[src/rtl/dram_ctrl.sv]
// dram_ctrl: host-facing front end for a small DRAM array. Turns one host
// request at a time into a single-cycle DRAM command. A free-running timer
// schedules row refreshes, which take priority over host traffic.
//
// Host handshake: a request transfers on a rising edge where req_valid and
// req_ready are both 1. req_ready depends only on registered state, so it is
// stable for the whole cycle. Every accepted request produces exactly one
// single-cycle resp_valid pulse, unless reset intervenes.
module dram_ctrl #(
    parameter int ADDR_W       = 3,
    parameter int DATA_W       = 8,
    parameter int REF_INTERVAL = 16
) (
    input  logic              clk,
    input  logic              rst_n,
    input  logic              req_valid,
    output logic              req_ready,
    input  logic              req_we,
    input  logic [ADDR_W-1:0] req_addr,
    input  logic [DATA_W-1:0] req_wdata,
    output logic              resp_valid,
    output logic [DATA_W-1:0] resp_rdata,
    output logic              mem_we,
    output logic              mem_refresh,
    output logic [ADDR_W-1:0] mem_addr,
    output logic [DATA_W-1:0] mem_din,
    input  logic [DATA_W-1:0] mem_dout
);

    localparam int TW = (REF_INTERVAL > 1) ? $clog2(REF_INTERVAL) : 1;
    localparam logic [TW-1:0] TIMER_LAST = TW'(REF_INTERVAL - 1);

    typedef enum logic [2:0] {
        IDLE    = 3'd0,
        WRITE   = 3'd1,
        READ    = 3'd2,
        RCAP    = 3'd3,
        REFRESH = 3'd4
    } state_t;

    state_t            state_q, state_d;
    logic [TW-1:0]     timer;
    logic              ref_pending;
    logic              ref_clr;
    logic [ADDR_W-1:0] ref_row, ref_row_d;

    logic              mem_we_d, mem_refresh_d, resp_valid_d;
    logic [ADDR_W-1:0] mem_addr_d;
    logic [DATA_W-1:0] mem_din_d, resp_rdata_d;

    // A pending refresh blocks host acceptance even while IDLE.
    assign req_ready = (state_q == IDLE) && !ref_pending;

    // Refresh timer: wraps every REF_INTERVAL cycles and raises a refresh request.
    // The interval is long enough that a new request never collides with a pending one.
    always_ff @(posedge clk or negedge rst_n) begin
        if (!rst_n) begin
            timer       <= '0;
            ref_pending <= 1'b0;
        end else begin
            if (timer == TIMER_LAST) begin
                timer       <= '0;
                ref_pending <= 1'b1;
            end else begin
                timer <= timer + TW'(1);
                if (ref_clr) begin
                    ref_pending <= 1'b0;
                end
            end
        end
    end

    // State register plus all registered DRAM and response outputs.
    always_ff @(posedge clk or negedge rst_n) begin
        if (!rst_n) begin
            state_q     <= IDLE;
            ref_row     <= '0;
            mem_we      <= 1'b0;
            mem_refresh <= 1'b0;
            mem_addr    <= '0;
            mem_din     <= '0;
            resp_valid  <= 1'b0;
            resp_rdata  <= '0;
        end else begin
            state_q     <= state_d;
            ref_row     <= ref_row_d;
            mem_we      <= mem_we_d;
            mem_refresh <= mem_refresh_d;
            mem_addr    <= mem_addr_d;
            mem_din     <= mem_din_d;
            resp_valid  <= resp_valid_d;
            resp_rdata  <= resp_rdata_d;
        end
    end

    // Next-state and next-output logic; registered outputs hold unless changed here.
    always_comb begin
        state_d       = state_q;
        ref_row_d     = ref_row;
        ref_clr       = 1'b0;
        mem_we_d      = mem_we;
        mem_refresh_d = mem_refresh;
        mem_addr_d    = mem_addr;
        mem_din_d     = mem_din;
        resp_valid_d  = 1'b0;
        resp_rdata_d  = resp_rdata;
        case (state_q)
            IDLE: begin
                if (ref_pending) begin
                    // Refresh wins over a host request in the same cycle.
                    mem_refresh_d = 1'b1;
                    mem_addr_d    = ref_row;
                    ref_clr       = 1'b1;
                    state_d       = REFRESH;
                end else if (req_valid) begin
                    mem_addr_d = req_addr;
                    mem_din_d  = req_wdata;
                    if (req_we) begin
                        mem_we_d = 1'b1;
                        state_d  = WRITE;
                    end else begin
                        state_d = READ;
                    end
                end
            end
            WRITE: begin
                mem_we_d     = 1'b0;
                resp_valid_d = 1'b1;
                state_d      = IDLE;
            end
            READ: begin
                // Address held; the array registers dout on this edge.
                state_d = RCAP;
            end
            RCAP: begin
                resp_rdata_d = mem_dout;
                resp_valid_d = 1'b1;
                state_d      = IDLE;
            end
            REFRESH: begin
                mem_refresh_d = 1'b0;
                ref_row_d     = ref_row + ADDR_W'(1);
                state_d       = IDLE;
            end
            default: begin
                state_d = IDLE;
            end
        endcase
    end

endmodule

[config.mk]
export PLATFORM = asap7
export DESIGN_NAME = dram_ctrl
export DESIGN_NICKNAME = d
export VERILOG_FILES = /design/src/rtl/dram_ctrl.sv
export SDC_FILE = /design/constraint.sdc
export NUM_CORES = 1
export LEC_CHECK = 0
export BUFFER_PORTS_ARGS = -buffer_cell BUFx2_ASAP7_75t_R
export CAP_MARGIN = 15
export CORE_MARGIN = 0.75
export CORE_UTILIZATION = 57
export CORNER = WC
export CTS_CLUSTER_DIAMETER = 40
export DETAILED_ROUTE_END_ITERATION = 16
export PLACE_DENSITY = 0.86
export SETUP_SLACK_MARGIN = 30.0
export SYNTH_ARGS = -nofsm -noshare
export SYNTH_HDL_FRONTEND = slang
export SYNTH_SLANG_ARGS = --single-unit
[constraint.sdc]
# times in ps, capacitances in fF
create_clock -name clk -period 445 [get_ports clk]
set_input_delay 89 -clock clk [delete_from_list [all_inputs] [get_ports clk]]
set_output_delay 89 -clock clk [all_outputs]
set_load 5 [all_outputs]
==> results.yml, run 1 <==
outcome:
  status: "finished clean"
layout:
  nets: 251
  fin_cells: 275
  nFillCells: 199
  area_growth_pct: 29.15
  diodes: 0
  drive_above_1_share_pct: 37.99
power_and_ir_drop:
  leakage_nw: 250.8
  p_comb_share_pct: 51.6
  p_int_uw: 216.7
  netSwitchingFraction_pct: 40.52
  p_clk_share_pct: 13.7
  peakVddDrop_mv: 4.121
  power_density_mw_per_mm2: 12520
  sequentialPowerShare_pct: 34.8
  p_sw_uw: 147.8
logic_synthesis:
  synth_seq_cells: 33
  syn_area_per_cell_sq_um: 0.1566
  ys_seq_area_share_pct: 55.46
  netlist.area_leader.share_pct: 55.46
  post_synth_num_cell_types: 28
  synth_area_leader_cell: "DFFASRHQNx1"
  ys_warn_count: 1
  synth.area.top_cells: "DFFASRHQNx1, INVx1, OA21x2, NOR2x1, OR4x1"
  synthCells: 144
  syn_area_sq_um: 22.56
grt:
  grt_overflow_total: 0
  grt_usage_pct: 8.063
  grt_max_degree: 34
  grt_pass1_wl_um: 597
  grt_pass1_vias: 1432
setup_path:
  rr_worst_depth: 5
  required_ps: 356
  cp-end-kind: "output port"
  timing.rr.end: "resp_rdata[4]$_DFFE_PN0P_"
  startpoint: "state_q[1]$_DFFE_PN0P_"
  startpoint_type: "flop"
  reg2reg_setup_slack_ps: 68
  crit_path_max_fanout: 4
  slowest_stage: "DFFASRHQNx1"
  max_stage_delay_ps: 95
  path_cells: "AND3x1 > AND2x2 > BUFx2"
  cp.arrival_ps: 304
  r2r_start: "state_q[0]$_DFFE_PN0P_"
  crit_type: "flop to output port"
  crit_path_end: "req_ready"
routing:
  first_pass_iters: 2
  drc_errors: 0
  wl_per_cell_um: 1.305
  num_vias: 1531
  routed_via_density: 5.567
  wl_um: 359
  ant_nets: 0
  first_iter_violations: 14
clocking:
  worstSkewPairLatency_ps: 75
  cts_tree: "built"
  clk_root_buffer_cell: "BUFx2"
  cts.sinks: 33
  clk_transition_reported_paths_ps: 47
  cts_buffers: 5
  cts_buffer_depth: 2
  htreeDepth: 2
die:
  num_rows: 23
  io_pins: 46
  dieArea_sq_um: 60.68
  die-width_um: 7.790
  start_util_pct: 57.98
  core_area_sq_um: 38.90
  die_y_um: 7.790
timing:
  tns_ps: 0
  rsz0062_at_grt: "no"
  maxSlewHeadroom_pct: 35.14
  setup_violations: 0
  slew_viol_final: 0
  final-hold-violation-count: 0
  worst_pin_slew_ps: 207.6
  period_minus_slack_ps: 392.5
  fin_skew_ps: 7.249
  fmax_mhz: 2548
  fin_crit_sh_pct: 88.20
worst_hold_path:
  hold_path_class: "input port to flop"
placed_design:
  dp.cells: 262
  hpwl_um: 266.1
  port_buffers: 45
  gp_congestion: 0.5008
run:
  cap_violations: 0
==> how the worst min path moves through the flow <==
stage / startpoint / endpoint / slack, ps / cells after the start
after detailed placement: timer[3]$_DFF_PN0_ / ref_pending$_DFFE_PN0P_ / 86 / 1
after floorplan: rst_n / mem_addr[0]$_DFFE_PN0P_ / 61 / 0
final: req_wdata[1] / mem_din[1]$_DFFE_PN0P_ / 38 / 2
after CTS: req_wdata[1] / mem_din[1]$_DFFE_PN0P_ / 36 / 2
after global routing: req_wdata[7] / mem_din[7]$_DFFE_PN0P_ / 32 / 2
after global placement: timer[3]$_DFF_PN0_ / ref_pending$_DFFE_PN0P_ / 88 / 1
==> through the flow <==
step / cell area, sq um / power, mW / util [%] / worst slack [ps] / hold WS, ps
final: 29.13 / 0.3647 / 74.89 / 52.49 / 37.72
after global routing: 29.13 / 0.3788 / 74.89 / 35.33 / 32.31
after CTS: 28.99 / 0.3639 / 74.51 / 35.54 / 36.02
after detailed placement: 27.85 / 0.3119 / 71.59 / 77.83 / 86.32
after global placement: 27.85 / 0.3100 / 71.59 / 85.09 / 88.01
after floorplan: 23.95 / 0.2812 / - / 96.66 / 60.75
==> cells in the mapped netlist <==
master,n
AND5x2,1
OAI22x1,1
BUFx12f,1
DFFASRHQNx1,33
XNOR2x2,2
AND3x1,3
OA21x2,12
AO21x2,1
OR4x1,9
BUFx6f,2
AO221x1,1
AND5x1,1
TIEHIx1,1
OR3x1,3
AND4x1,1
BUFx3,2
OAI21x1,1
AOI221x1,2
NAND2x1,2
INVx1,30
INVx2,1
NAND3x1,1
AND2x2,6
BUFx2,3
XOR2x2,3
AO21x1,7
NOR2x1,11
AO32x1,3
==> sequential cells by signal, indices dropped and copies added (netlist names), 3 cells and up <==
name,count
state_q,3
mem_addr,3
ref_row,3
timer,4
mem_din,8
resp_rdata,8
==> layout make-up <==
type                    count  area [sq um]  share of cell area [%]
flip-flops and latches     33         12.51                   42.94
multi-input cells          71         7.684                   26.38
repair buffers             53         3.864                   13.26
tie cells                  33         1.443                   4.955
inverters                  31         1.371                   4.705
well taps                  46         1.341                   4.605
clock buffers               8        0.9185                   3.153
==> critical path, delay by kind of cell (launching register included) <==
kind,cells,cell delay [ps]
flip-flops,1,95
buffers and inverters,1,40
AND/OR/NAND/NOR,2,92
==> layer usage <==
layer	GRT usage (%)	wire (um)
M2	17.67	132
M5	4.173	25
M3	14.32	164
M4	4.170	37
M6	0	0
M7	0	0
==> kinds of logic after synthesis <==
kind of cell              after synthesis  share of synthesized area (%)
AOI/OAI and AO/OA                      28                          13.77
xor gates and xnor gates                5                          3.555
other                                   1                         0.1939
and+or+nand+nor                        38                          16.74
DFF                                    33                          55.46
buffers and inverters                  39                          10.28
==> layout by cell type, fill, tap and decap left out, types with 2 or more instances in the layout <==
master,Yosys,layout
BUFx2,3,58
DFFASRHQNx1,33,33
TIEHIx1,1,33
INVx1,30,30
OA21x2,12,12
NOR2x1,11,11
OR4x1,9,9
AO21x1,7,7
AND2x2,6,6
OR3x1,3,3
XOR2x2,3,3
AND3x1,3,3
AO32x1,3,3
NAND2x1,2,2
XNOR2x2,2,2
AOI221x1,2,2
BUFx8,0,2
==> power groups by stage <==
stage	Combinational, mW	Clock [mW]	Sequential, mW
final	0.188	0.0498	0.127
after global routing	0.197	0.0526	0.129
after CTS	0.185	0.0504	0.129
after detailed placement	0.176	0	0.135
after global placement	0.175	0	0.135
after floorplan	0.154	0	0.127
==> repair_timing <==
item	CTS	global route
setup buffers	3	2
endpoints found under the setup margin	1	1
pin swaps	0	0
endpoints found under the hold margin	0	0
hold buffers	0	0
resized for setup	0	0
gates cloned	0	0
No activity file was read; power rests on OpenSTA's default activity.
==> run 2, diff against run 1 <==
--- a/config.mk
+++ b/config.mk
@@ -5,10 +5,11 @@
 export SDC_FILE = /design/constraint.sdc
 export NUM_CORES = 1
 export LEC_CHECK = 0
+export ABC_AREA = 1
 export BUFFER_PORTS_ARGS = -buffer_cell BUFx2_ASAP7_75t_R
 export CAP_MARGIN = 15
 export CORE_MARGIN = 0.75
-export CORE_UTILIZATION = 57
+export CORE_UTILIZATION = 58
 export CORNER = WC
 export CTS_CLUSTER_DIAMETER = 40
 export DETAILED_ROUTE_END_ITERATION = 16
==> results.yml, run 2 <==
outcome:
  status: "finished clean"
routing:
  num_vias: 1599
  first_pass_iters: 2
  wl_per_cell_um: 1.348
  wl_um: 395
  routed_via_density: 5.457
  first_iter_violations: 37
  ant_nets: 0
  drc_errors: 0
placed_design:
  port_buffers: 45
  dp.cells: 281
  place_area_sq_um: 30.28
  hpwl_um: 313.1
  gp_congestion: 0.5123
logic_synthesis:
  async_reset_ff_share_pct: 100.0
  syn_area_per_cell_sq_um: 0.1573
  ys_seq_area_share_pct: 50.32
  netlist.area_leader.share_pct: 50.32
  ys_warn_count: 1
  synthCells: 158
  yosys.cell_count.top_type: "DFFASRHQNx1"
  syn_area_sq_um: 24.86
  post_synth_num_cell_types: 27
  synth_commonest_cells: "DFFASRHQNx1, INVx1, NOR2x1, OAI21x1, AO21x1"
  synth.area.top_cells: "DFFASRHQNx1, OAI21x1, NOR2x1, NAND3x1, INVx1"
  synth_area_leader_cell: "DFFASRHQNx1"
  synth_ff_type: "DFFASRHQNx1"
  synth_seq_cells: 33
layout:
  area_growth_pct: 25.34
  diodes: 0
  stdcell_area_sq_um: 31.16
  top_regs: "mem_din: 8 flops, resp_rdata: 8 flops, timer: 4 flops"
  fin_cells: 293
  final_common_cell: "BUFx2"
  nFillCells: 227
  drive_above_1_share_pct: 31.84
  most-common-layout-cells: "BUFx2, DFFASRHQNx1, TIEHIx1"
  nets: 267
  final_util_pct: 73.59
timing:
  maxSlewHeadroom_pct: 30.69
  slew_viol_final: 0
  fin_crit_sh_pct: 89.33
  period_minus_slack_ps: 397.5
  worst_pin_slew_ps: 221.8
  setup_violations: 0
  final-hold-violation-count: 0
  fin_skew_ps: 6.377
  fmax_mhz: 2516
  rsz0062_at_grt: "no"
  tns_ps: 0
power_and_ir_drop:
  netSwitchingFraction_pct: 46.16
  p_sw_uw: 173.8
  power_density_mw_per_mm2: 12080
  p_clk_share_pct: 9.3
  peakVddDrop_mv: 3.022
  p_int_uw: 202.4
  p_comb_share_pct: 57.0
  leakage_nw: 255.9
  sequentialPowerShare_pct: 33.8
  finalPower_uw: 376.4
clocking:
  cts_setup_buffers: 2
  hold_buffers: 0
  post_cts_resized: 0
  worstSkewPairLatency_ps: 74
  cts_buffer_depth: 2
  htreeDepth: 2
  clk_root_buffer_cell: "BUFx2"
  cts_tree: "built"
  cts_buffers: 5
  cts.sinks: 33
  clk_transition_reported_paths_ps: 44
worst_hold_path:
  hold_start: "req_we"
  hold_depth: 2
  holdPathEnd: "state_q[1]$_DFFE_PN0P_"
  hold_path_class: "input port to flop"
die:
  num_rows: 24
  die-width_um: 8.046
  core_area_sq_um: 42.34
  io_pins: 46
  dieArea_sq_um: 64.74
  die_y_um: 8.046
  start_util_pct: 58.71
setup_path:
  required_ps: 356
  reg2reg_setup_slack_ps: 72
  cp-end-kind: "output port"
  startpoint_type: "flop"
  cp.arrival_ps: 309
  crit_type: "flop to output port"
  rr_worst_depth: 5
  r2r_start: "state_q[1]$_DFFE_PN0P_"
  timing.rr.end: "resp_rdata[6]$_DFFE_PN0P_"
  crit_path_max_fanout: 3
grt:
  grt_pass1_vias: 1657
  grt_overflow_total: 0
  grt_usage_pct: 8.387
  grt_pass1_wl_um: 697
  grt_max_degree: 34
run:
  cap_violations: 0
## run 2: cell types whose count changed in the layout (fill, tap and decap cells not counted), moves of 5 or more
cell / delta
OR4x1: -9
NAND3x1: +7
OAI21x1: +16
AO21x1: +6
NAND2x1: +10
OA21x2: -12
AND2x2: -5
NOR2x1: +8
## run 2: layer usage
layer / routed length, um / global-route usage [%] / share of wire (%) / vias to the layer above
M6: 0 / 0 / 0 / 0
M5: 17 / 2.857 / 4.3 / 0
M7: 0 / 0 / 0 / -
M3: 206 / 17.11 / 52 / 88
M1: - / - / - / 621
M2: 139 / 16.79 / 35 / 857
M4: 31 / 4.285 / 7.8 / 33
## run 2: layout make-up
class,instances,area [sq um],share of cell area [%]
Multi-Input combinational cell,88,9.944,31.91
Clock buffer,8,0.5832,1.872
Sequential cell,33,12.51,40.15
Tap cell,48,1.400,4.492
Tie cell,33,1.443,4.633
Timing Repair Buffer,53,3.864,12.40
Inverter,30,1.414,4.539
## run 2: how the worst max path moves through the flow
stage	from	slack, ps	cells past startpoint	end
3_3_place_gp	state_q[2]$_DFFE_PN0P_	85	5	mem_din[4]$_DFFE_PN0P_
5_1_grt	state_q[2]$_DFFE_PN0P_	34	3	req_ready
4_1_cts	state_q[0]$_DFFE_PN0P_	33	3	req_ready
6_report	state_q[2]$_DFFE_PN0P_	47	3	req_ready
3_5_place_dp	state_q[2]$_DFFE_PN0P_	79	5	mem_din[7]$_DFFE_PN0P_
2_1_floorplan	state_q[1]$_DFFE_PN0P_	104	5	mem_din[0]$_DFFE_PN0P_
## run 2: cells by family (layout without fill, tap and decap cells)
family,Yosys count,count (layout),synth area share [%]
simple gates,47,47,21.23
buf+inv,36,91,9.501
compound gates,35,35,14.90
flops,33,33,50.32
xor+xnor,6,6,3.871
other cells,1,33,0.1760
## run 2: power by group through the flow
stage / Clock [mW] / Sequential (mW) / Combinational (mW)
6_report: 0.0349 / 0.127 / 0.214
5_1_grt: 0.0374 / 0.129 / 0.226
4_1_cts: 0.0354 / 0.128 / 0.212
3_5_place_dp: 0 / 0.134 / 0.206
3_3_place_gp: 0 / 0.133 / 0.205
2_1_floorplan: 0 / 0.125 / 0.180
## run 2: worst max-delay path: stages, from the launching register on
cell and delay (ps):
DFFASRHQNx1 119, NAND2x2 43, NOR3x2 26, BUFx2 46
## run 2: stage by stage
stage               hold WS (ps)  setup WS, ps
floorplan                  60.75         103.6
global placement           82.02         85.10
detailed placement         82.99         78.58
CTS                        19.41         33.45
global route               15.31         33.85
finish                     21.64         47.50
==> run 3, diff against run 2 <==
--- a/config.mk
+++ b/config.mk
@@ -8,7 +8,7 @@
 export ABC_AREA = 1
 export BUFFER_PORTS_ARGS = -buffer_cell BUFx2_ASAP7_75t_R
 export CAP_MARGIN = 15
-export CORE_MARGIN = 0.75
+export CORE_MARGIN = 1
 export CORE_UTILIZATION = 58
 export CORNER = WC
 export CTS_CLUSTER_DIAMETER = 40
==> constraint.sdc (replaced) <==
# times in ps, capacitances in fF
create_clock -name clk -period 445 [get_ports clk]
set_input_delay 89 -clock clk [delete_from_list [all_inputs] [get_ports clk]]
set_output_delay 89 -clock clk [all_outputs]
set_load 10 [all_outputs]
==> results.yml, run 3 (synthesis gave the netlist of run 2 again) <==
layout:
  nFillCells: 211
  top_regs: "mem_din: 8 flops, resp_rdata: 8 flops, timer: 4 flops"
  final_util_pct: 77.93
  area_growth_pct: 26.16
  final_common_cell: "BUFx2"
  most-common-layout-cells: "BUFx2, DFFASRHQNx1, TIEHIx1"
  stdcell_area_sq_um: 31.36
  diodes: 0
  drive_above_1_share_pct: 32.39
  fin_cells: 293
  nets: 269
placed_design:
  gp_congestion: 0.4965
  place_area_sq_um: 30.22
  port_buffers: 45
  dp.cells: 279
  dp_slack_ps: 79.25
  hpwl_um: 298.2
timing:
  fin_crit_sh_pct: 88.59
  tns_ps: 0
  final-hold-violation-count: 0
  period_minus_slack_ps: 394.2
  fin_skew_ps: 8.430
  hold-worst-slack_ps: 19.77
  fmax_mhz: 2537
  setup_violations: 0
  rsz0062_at_grt: "no"
  maxSlewHeadroom_pct: 33.65
  slew_viol_final: 0
  fin_ws_ps: 50.77
  worst_pin_slew_ps: 212.3
die:
  core_area_sq_um: 40.24
  num_rows: 23
  dieArea_sq_um: 73.03
  die_y_um: 8.546
  io_pins: 46
  die-width_um: 8.546
  start_util_pct: 61.78
clocking:
  cts.sinks: 33
  hold_buffers: 0
  htreeDepth: 2
  cts_buffer_depth: 2
  clk_root_buffer_cell: "BUFx2"
  worstSkewPairLatency_ps: 75
  cts_tree: "built"
  cts_buffers: 5
  clk_transition_reported_paths_ps: 49
setup_path:
  crit_path_max_fanout: 3
  cp.arrival_ps: 305
  slowest_stage: "DFFASRHQNx1"
  required_ps: 356
  crit_type: "flop to output port"
  path_cells: "NAND2x2 > NOR3x2 > BUFx3"
  max_stage_delay_ps: 115
  startpoint_type: "flop"
  cp-end-kind: "output port"
  path_delay_family: "flip-flops"
  path_buf_inv: 1
grt:
  grt_pass1_vias: 1617
  grt_max_degree: 34
  grt_pass1_wl_um: 674
  grt_usage_pct: 7.374
  grt_overflow_total: 0
routing:
  num_vias: 1595
  wl_um: 381
  drc_errors: 0
  first_iter_violations: 6
  routed_via_density: 5.444
  ant_nets: 0
  first_pass_iters: 2
  wl_per_cell_um: 1.300
power_and_ir_drop:
  finalPower_uw: 429.4
  peakVddDrop_mv: 4.632
  leakage_nw: 261.1
  power_density_mw_per_mm2: 13690
run:
  cap_violations: 0
outcome:
  status: "finished clean"
worst_hold_path:
  hold_path_class: "input port to flop"
## run 3: worst reg2reg max path, stage delays in order (launching register included)
cell and delay, ps:
DFFASRHQNx1 113, BUFx2 53, INVx1 24, AND3x1 37, BUFx2 68, AO21x2 55
## run 3: repair_timing
| action | CTS | global route |
|---|---|---|
| resized for setup | 0 | 1 |
| setup buffers | 2 | 4 |
| endpoints found under the hold margin | 0 | 0 |
| endpoints found under the setup margin | 1 | 1 |
## run 3: where the power goes
part | total, mW | leakage, nW | internal (mW) | switching, mW
Combinational | 0.264 | 175 | 0.0828 | 0.181
Sequential | 0.126 | 75.6 | 0.108 | 0.0179
Clock | 0.0392 | 10.0 | 0.0173 | 0.0219
## run 3: per-layer routing
metal | vias up | routed length, um | GRT usage (%)
M7 | - | 0 | 0
M2 | 854 | 130 | 14.62
M5 | 0 | 22 | 3.162
M1 | 625 | - | -
M3 | 84 | 183 | 14.65
M6 | 0 | 0 | 0
M4 | 32 | 45 | 4.137
## run 3: layout make-up
class	instances	area (sq um)	share of cell area, %
Clock buffer	7	0.6124	1.953
Clock inverter	1	0.07290	0.2324
Inverter	30	1.414	4.510
Multi-Input combinational cell	88	9.944	31.71
Sequential cell	33	12.51	39.89
Tap cell	46	1.341	4.277
Tie cell	33	1.443	4.603
Timing Repair Buffer	55	4.024	12.83
## run 3: final timing paths
check	start	to	slack [ps]	cells after the start
worst min-delay path	req_we	state_q[1]$_DFFE_PN0P_	20	2
worst min register to register	timer[0]$_DFF_PN0_	timer[0]$_DFF_PN0_	82	0
max in group asynchronous	rst_n	mem_din[4]$_DFFE_PN0P_	348	1
worst max-delay path	state_q[2]$_DFFE_PN0P_	req_ready	51	3
min in group asynchronous	rst_n	resp_rdata[7]$_DFFE_PN0P_	44	1
worst max register to register	state_q[1]$_DFFE_PN0P_	resp_rdata[6]$_DFFE_PN0P_	70	5
